--- config.mk ---
export PLATFORM = asap7
export DESIGN_NAME = shifter_arbiter_16
export DESIGN_NICKNAME = d
export VERILOG_FILES = /design/src/rtl/shifter_pkg.sv /design/src/rtl/shift_core.sv /design/src/rtl/shifter_arbiter_16.sv
export SDC_FILE = /design/constraint.sdc
export NUM_CORES = 1
export LEC_CHECK = 0
export BUFFER_PORTS_ARGS = -buffer_cell BUFx2_ASAP7_75t_R
export CAP_MARGIN = 20
export CORE_MARGIN = 1
export CORE_UTILIZATION = 56
export CORNER = TC
export DETAILED_ROUTE_END_ITERATION = 16
export HOLD_SLACK_MARGIN = 8.0
export PLACE_DENSITY = 0.81
export SLEW_MARGIN = 10
export SYNTH_ARGS = -nofsm -noshare
export SYNTH_HDL_FRONTEND = slang
export SYNTH_SLANG_ARGS = --single-unit
export TNS_END_PERCENT = 1
--- constraint.sdc ---
# times in ps, capacitances in fF
create_clock -name clk -period 470 [get_ports clk]
set_input_delay 47 -clock clk [delete_from_list [all_inputs] [get_ports clk]]
set_output_delay 47 -clock clk [all_outputs]
set_load 0.5 [all_outputs]
--- src/rtl/shifter_pkg.sv ---
// Shared opcodes, requester-ID width and output-slot state encoding for the
// shared shift/rotate arbiter.
package shifter_pkg;

  localparam logic [2:0] OP_ROL = 3'b000;
  localparam logic [2:0] OP_ROR = 3'b001;
  localparam logic [2:0] OP_SLL = 3'b010;
  localparam logic [2:0] OP_SRL = 3'b011;
  localparam logic [2:0] OP_SRA = 3'b100;

  localparam int ID_W = 1;

  typedef enum logic {
    SLOT_EMPTY = 1'b0,
    SLOT_FULL  = 1'b1
  } slot_state_t;

endpackage

--- src/rtl/shift_core.sv ---
// Combinational log2(WIDTH)-stage barrel shifter/rotator.
// Stage i moves the operand by 2**i when amount bit i is set.
module shift_core
  import shifter_pkg::*;
#(
  parameter int WIDTH = 16,
  parameter int AMT_W = $clog2(WIDTH)
) (
  input  logic [WIDTH-1:0] a,
  input  logic [AMT_W-1:0] s,
  input  logic [2:0]       op,
  output logic [WIDTH-1:0] y
);

  logic [WIDTH-1:0] stg [AMT_W+1];

  assign stg[0] = a;

  for (genvar i = 0; i < AMT_W; i++) begin : g_stage
    localparam int SH = 1 << i;
    logic [WIDTH-1:0] moved;

    // Sign fill for SRA uses the current stage MSB, which earlier stages keep equal to a[WIDTH-1].
    always_comb begin
      case (op)
        OP_ROL:  moved = {stg[i][WIDTH-SH-1:0], stg[i][WIDTH-1:WIDTH-SH]};
        OP_ROR:  moved = {stg[i][SH-1:0], stg[i][WIDTH-1:SH]};
        OP_SLL:  moved = {stg[i][WIDTH-SH-1:0], {SH{1'b0}}};
        OP_SRL:  moved = {{SH{1'b0}}, stg[i][WIDTH-1:SH]};
        OP_SRA:  moved = {{SH{stg[i][WIDTH-1]}}, stg[i][WIDTH-1:SH]};
        default: moved = stg[i];
      endcase
    end

    assign stg[i+1] = s[i] ? moved : stg[i];
  end

  assign y = stg[AMT_W];

endmodule

--- src/rtl/shifter_arbiter_16.sv ---
// Two-requester round-robin front end sharing one shift_core, with a
// one-deep registered result slot tagged by requester ID.
module shifter_arbiter_16
  import shifter_pkg::*;
#(
  parameter int WIDTH = 16,
  parameter int AMT_W = $clog2(WIDTH)
) (
  input  logic             clk,
  input  logic             rst_n,
  input  logic             req0_valid,
  output logic             req0_ready,
  input  logic [WIDTH-1:0] req0_data,
  input  logic [AMT_W-1:0] req0_amt,
  input  logic [2:0]       req0_op,
  input  logic             req1_valid,
  output logic             req1_ready,
  input  logic [WIDTH-1:0] req1_data,
  input  logic [AMT_W-1:0] req1_amt,
  input  logic [2:0]       req1_op,
  output logic             out_valid,
  input  logic             out_ready,
  output logic [WIDTH-1:0] out_data,
  output logic [ID_W-1:0]  out_id
);

  slot_state_t      state_q, state_d;
  logic [WIDTH-1:0] out_data_q, out_data_d;
  logic [ID_W-1:0]  out_id_q, out_id_d;
  logic [ID_W-1:0]  rr_q, rr_d;

  logic             free;
  logic             gnt_vld;
  logic [ID_W-1:0]  gnt_id;
  logic [WIDTH-1:0] sel_data;
  logic [AMT_W-1:0] sel_amt;
  logic [2:0]       sel_op;
  logic [WIDTH-1:0] core_y;

  assign free = (state_q == SLOT_EMPTY) || out_ready;

  // A lone requester wins outright; contention is broken by the rr pointer.
  always_comb begin
    gnt_vld = 1'b0;
    gnt_id  = '0;
    if (free) begin
      if (req0_valid && req1_valid) begin
        gnt_vld = 1'b1;
        gnt_id  = rr_q;
      end else if (req0_valid) begin
        gnt_vld = 1'b1;
      end else if (req1_valid) begin
        gnt_vld = 1'b1;
        gnt_id  = 1'b1;
      end
    end
  end

  assign req0_ready = gnt_vld && (gnt_id == 1'b0);
  assign req1_ready = gnt_vld && (gnt_id == 1'b1);

  assign sel_data = (gnt_id == 1'b1) ? req1_data : req0_data;
  assign sel_amt  = (gnt_id == 1'b1) ? req1_amt  : req0_amt;
  assign sel_op   = (gnt_id == 1'b1) ? req1_op   : req0_op;

  shift_core #(
    .WIDTH (WIDTH),
    .AMT_W (AMT_W)
  ) u_core (
    .a  (sel_data),
    .s  (sel_amt),
    .op (sel_op),
    .y  (core_y)
  );

  // Slot FSM: an accept always (re)loads, a drain without accept empties.
  always_comb begin
    state_d    = state_q;
    out_data_d = out_data_q;
    out_id_d   = out_id_q;
    rr_d       = rr_q;
    if (gnt_vld) begin
      state_d    = SLOT_FULL;
      out_data_d = core_y;
      out_id_d   = gnt_id;
      rr_d       = ~gnt_id;
    end else begin
      case (state_q)
        SLOT_FULL:  if (out_ready) state_d = SLOT_EMPTY;
        default:    state_d = SLOT_EMPTY;
      endcase
    end
  end

  always_ff @(posedge clk or negedge rst_n) begin
    if (!rst_n) begin
      state_q    <= SLOT_EMPTY;
      out_data_q <= '0;
      out_id_q   <= '0;
      rr_q       <= '0;
    end else begin
      state_q    <= state_d;
      out_data_q <= out_data_d;
      out_id_q   <= out_id_d;
      rr_q       <= rr_d;
    end
  end

  assign out_valid = (state_q == SLOT_FULL);
  assign out_data  = out_data_q;
  assign out_id    = out_id_q;

endmodule

**Word level (Yosys, flattened, before mapping)**

Index checks and enable logic that the tools add are counted.

- Equality and inequality tests: 4
- Multiplexer cells: 21
- Bitwise operators: 2
- Reduce and logical (&&, ||, !) cells: 6

Operators with widths:

| kind | number |
|---|---|
| 16-bit case mux with 5 select lines | 3 |
| 16-bit two-way mux | 5 |
| 16-bit case mux with 4 select lines | 1 |
| 1-bit two-way mux | 10 |
| 3-bit by 2-bit == test with 1-bit output (second input constant) | 2 |
| 4-bit two-way mux | 1 |
| 3-bit by 1-bit == test with 1-bit output (second input constant) | 1 |
| 3-bit == test (second input constant) | 1 |
| 1-bit logical AND | 3 |
| 3-bit logical NOT | 1 |
| 3-bit two-way mux | 1 |
| 1-bit NOT | 2 |
| 2-bit OR reduction | 1 |
| 1-bit logical OR | 1 |

- Flip-flop bits (word level): 19
- Bits of input ports: 51
- Output and inout bits: 20
- Word-level logic and storage cells: 37

**Logic depth before layout (Yosys ltp)**

- Depth in word-level cells: 14
- Mapped depth: 13
- Gate-level depth less buffers: 10

**By module**

From an unflattened synthesis, not the netlist that was laid out.

- Cell total of the unflattened synthesis: 453
- Area, all modules: 50.709 um^2

Modules (own cells, without submodules):

| module | times used | cells an instance | area each (um^2) | seq. area each (um^2) |
|---|---|---|---|---|
| shift_core | 1 | 313 | 32.513 | 0.000 |
| shifter_arbiter_16 | 1 | 140 | 18.196 | 7.203 |

**Worst setup path before layout**

No wires, ideal clock.

- Path type: register to register
- Start: register rr_q
- End: register out_data_q[14], in the netlist out_data[14]
- Library setup time: 28.4 ps
- Arrival: 394.4 ps
- Data required time: 441.6 ps
- Path slack: 47.3 ps
- Stages on the path, launching flop included: 13
- Path buffers: 3
- Period minus slack after synthesis: 422.7 ps
- Cells stage by stage: DFFASRHQNx1 > AND2x4 > OR3x1 > BUFx6f > BUFx12f > AOI21x1 > BUFx6f > AOI211x1 > OA33x2 > AOI21x1 > AOI221x1 > OR3x1 > AOI221x1

- Word-level cells in the longest chain between the ends: 12
- Elaborated cells on any way between the ends: 19
- Those cells by class: 4 x eq/ne; 13 x mux; 2 x reduce/logical

RTL lines:

| item | line | text |
|---|---|---|
| from (decl) | shifter_arbiter_16.sv:30 | `logic [ID_W-1:0] rr_q, rr_d;` |
| from (signal assigned) | shifter_arbiter_16.sv:105 | `rr_q <= rr_d;` |
| 1-bit two-way mux * | shifter_arbiter_16.sv:47 | `if (req0_valid && req1_valid) begin` |
| 1-bit two-way mux * | shifter_arbiter_16.sv:46 | `if (free) begin` |
| 3-bit two-way mux | shifter_arbiter_16.sv:64 | `assign sel_op = (gnt_id == 1'b1) ? req1_op : req0_op;` |
| 3-bit == test (tied with other cells) | shift_core.sv:25 | `case (op)` |
| 16-bit case mux with 5 select lines | shift_core.sv:25 |  |
| 16-bit two-way mux | shift_core.sv:35 | `assign stg[i+1] = s[i] ? moved : stg[i];` |
| 16-bit case mux with 5 select lines | shift_core.sv:25 |  |
| 16-bit two-way mux | shift_core.sv:35 |  |
| 16-bit case mux with 5 select lines | shift_core.sv:25 |  |
| 16-bit two-way mux | shift_core.sv:35 |  |
| 16-bit case mux with 4 select lines | shift_core.sv:25 |  |
| 16-bit two-way mux * | shift_core.sv:35 |  |
| to (signal assigned) | shifter_arbiter_16.sv:103 | `out_data_q <= out_data_d;` |
| to (decl) | shifter_arbiter_16.sv:28 | `logic [WIDTH-1:0] out_data_q, out_data_d;` |

Every way passes the cells marked *; elsewhere a longest branch is shown, timed or not.
A chain may end at the register's enable or synchronous reset.

**Worst setup path in the final report**

- Start: register rr_q
- End: register out_data_q[10], in the netlist out_data[10]

Same word-level chain as after synthesis.

==> key figures <==
Cells and area
  – Final nets: 589
  – Fillers: 507
  – Number of diodes: 0
  – Area delta synth->final: 14.9%
  – Share of layout cells above drive strength 1: about two fifths
  – Final Util: between 60 and 70%
  – Post-Layout Cell Count: around 610

Logic synthesis
  – Synth warn: 1
  – Sequential fraction of the synthesis area: ~14%
  – Most common cell in the synthesized netlist: AO21x1
  – Syn_area_per_cell: 0.115 µm²
  – Async SR Flop Fraction: 100%
  – Post-synth top area share: between 10% and 20%
  – Top post-synthesis cells by count: AO21x1 (54), INVx1 (32), BUFx2 (28)
  – Flops & latches, synth: 19
  – Synth Instances: roughly 460
  – Post-synth cell types: 43
  – Post-Syn Area: 52.2 µm²
  – Largest area contributor in the netlist: DFFASRHQNx1
  – Top cells by area, synth: DFFASRHQNx1 (14%), AO21x1 (9.1%), AO221x1 (5.9%)
  – Top_reg_cell synth: DFFASRHQNx1

Worst setup path
  – Most used cell, CP: AO32x1
  – Crit path max fanout: 11
  – CP max-delay cell: DFFASRHQNx1
  – Critical Path Source Type: flip-flop
  – Buf/Inv on CP: 1
  – Worst path arrival time: 503 ps
  – Worst Path Class, Setup: reg -> reg
  – Critical Path End Type: flip-flop
  – CP cell instances: AND2x4 -> OR3x2 -> BUFx3 -> AO21x1 -> OA211x2 -> OR3x1 -> OA21x2 -> AO32x1 -> AO32x1 -> OA222x2
  – Cell family with most CP delay: compound AO/OA/AOI/OAI gates
  – Critical Path Max Stage Delay: 78 ps
  – Critical path required time: 514 ps

Placement
  – DP HPWL: 1190 µm
  – Post-placement worst setup slack: -2.76 ps
  – I/O Buffers: 70
  – Cells after DPL: around 600
  – RePlAce Congestion: 0.616

STA
  – F_max: between 2000 and 2500 MHz
  – Min cycle time layout: 459 ps
  – Worst Skew: 3.97 ps
  – Final setup fails: 0
  – Slew HR: approximately 66%
  – Final hold violations: 0
  – Final worst-path setup slack: around 11 ps
  – Unrepaired setup endpoints after global routing: false
  – Final worst path period share: between 90% and 100%
  – Slew Limit Fails: 0
  – Tightest Pin Transition: 108 ps
  – Hold_ws: 17.6 ps

Floorplan
  – Die Ht: about 12 µm
  – Chip width: 11.7 µm
  – # rows: 35
  – Initial Util: between 50% and 60%
  – Die area: roughly 140 µm²
  – I/O pins: 71
  – Core ar.: 90.8 µm²

Routing
  – Via Count: 5,286
  – Final ANT Viol Nets: 0
  – Drc violations: 0
  – Routed wire length: 1440 µm
  – Total iterations of the first detailed-routing run: 4
  – DR WL/cell: 2.37 µm
  – Initial drt markers: 232
  – Via/cell ratio: 8.71

Pwr
  – Leak: 42.5 nW
  – Peak VDD IR: 0.00190 V
  – Power Density: 5230 nW/µm²

Clocking
  – CTS tree: done
  – H-Tree Depth: 1
  – Total CTS buffers: 3
  – Skew-Pair Late Insertion Delay: 47 ps
  – Post-CTS Setup Inserts: 0
  – Bufs on Longest Clock Path: 2
  – Clk pin slew, worst setup/hold paths: 34 ps
  – Sink Count: 19
  – Clock Root Buffer: BUFx2

Min path
  – Hold crit path type: in -> async

Run status
  – Status: complete, no violations

Global routing
  – First-pass GRT wire length: approximately 2300 µm
  – Largest net degree at the start of global routing: 35
  – Tot GR Track Use: between 10% and 20%
  – Vias in the first global route: around 4,700
  – Global route total overflow: 0

Job
  – Max-cap viol count: 0
-- power breakdown --
group / leakage, nW / internal [W] / switching (W)
combinational: 38.6 / 0.0000991 / 0.000118
clock: 0.512 / 0.0000155 / 0.0000153
sequential: 3.43 / 0.0000598 / 0.00000574
-- state kept, by name (all words and copies together), names as in the netlist --
| register | count |
|---|---|
| out_data | 16 |
| out_id | 1 |
| out_valid | 1 |
| rr_q | 1 |
-- repair_timing --
item                                   4_1_cts  5_1_grt
setup endpoints to repair                    4        0
gates resized for setup                      1        0
hold buffers                                 1        0
endpoints found under the hold margin       19        0
-- cells in the final DEF, fill, tap and decap left out, types with 8 or more instances in the layout --
master | Yosys | routed
OR2x2 | 16 | 16
NAND2x1 | 24 | 24
BUFx3 | 6 | 23
OR3x1 | 11 | 10
NOR2x1 | 16 | 16
OA21x2 | 26 | 26
AOI221x1 | 8 | 8
AND3x1 | 13 | 13
TIEHIx1 | 1 | 19
AO21x1 | 54 | 54
DFFASRHQNx1 | 19 | 19
AO32x1 | 10 | 10
AND5x1 | 9 | 9
AND4x1 | 23 | 23
OA211x2 | 14 | 14
BUFx2 | 28 | 74
INVx1 | 32 | 32
OAI21x1 | 25 | 25
AND2x2 | 26 | 26
AO221x1 | 21 | 21
AOI21x1 | 26 | 26
-- path summary, 6_finish.rpt --
path	slack, ps	endpoint	start	cells past startpoint
min reg2reg	56	out_id	out_id	1
max in group asynchronous	427	out_data[11]	rst_n	2
min	18	out_valid	rst_n	2
min in group clk	30	out_valid	req0_valid	2
max reg2reg	11	out_data[10]	rr_q	10
max	11	out_data[10]	rr_q	10
-- through the flow --
stage               instance area (µm²)  TNS [ps]  power [W]
finish                             59.9         0   0.000314
floorplan                          53.0         0   0.000236
CTS                                59.9         0   0.000311
global route                       59.9         0   0.000324
global placement                   59.4         0   0.000278
detailed placement                 59.4     -2.76   0.000281
-- layout make-up --
| class | instances | area, µm² | share of cell area, % |
|---|---|---|---|
| Clock buffer | 4 | 0.423 | 0.705 |
| Inverter | 34 | 1.53 | 2.55 |
| Multi-Input combinational cell | 364 | 40.3 | 67.2 |
| Sequential cell | 19 | 7.20 | 12.0 |
| Tap cell | 70 | 2.04 | 3.41 |
| Tie cell | 19 | 0.831 | 1.39 |
| Timing Repair Buffer | 97 | 7.63 | 12.7 |
-- metal layers --
layer | wire (µm) | GRT usage [%] | vias up
M6 | 0 | 0 | 0
M7 | 0 | 0 | -
M5 | 55 | 2.45 | 0
M3 | 734 | 27.8 | 582
M4 | 216 | 3.28 | 74
M1 | - | - | 1903
M2 | 433 | 27.3 | 2727
-- worst reg2reg max path, stage delays in order, from the launching register on --
cell and delay (ps):
DFFASRHQNx1 78, AND2x4 35, OR3x2 57, BUFx3 42, AO21x1 39, OA211x2 53, OR3x1 32, OA21x2 22
AO32x1 31, AO32x1 33, OA222x2 33
-- cell families (layout without fill, tap and decap cells) --
kind of cell	after synthesis	in the layout	synth area share (%)
AO/OA/AOI/OAI	214	214	49.8
AND/OR/NAND/NOR	150	150	27.4
buffers and inverters	71	135	8.92
flip-flops	19	19	13.8
other	1	19	0.0838
Power figures use the tool's default switching activity.
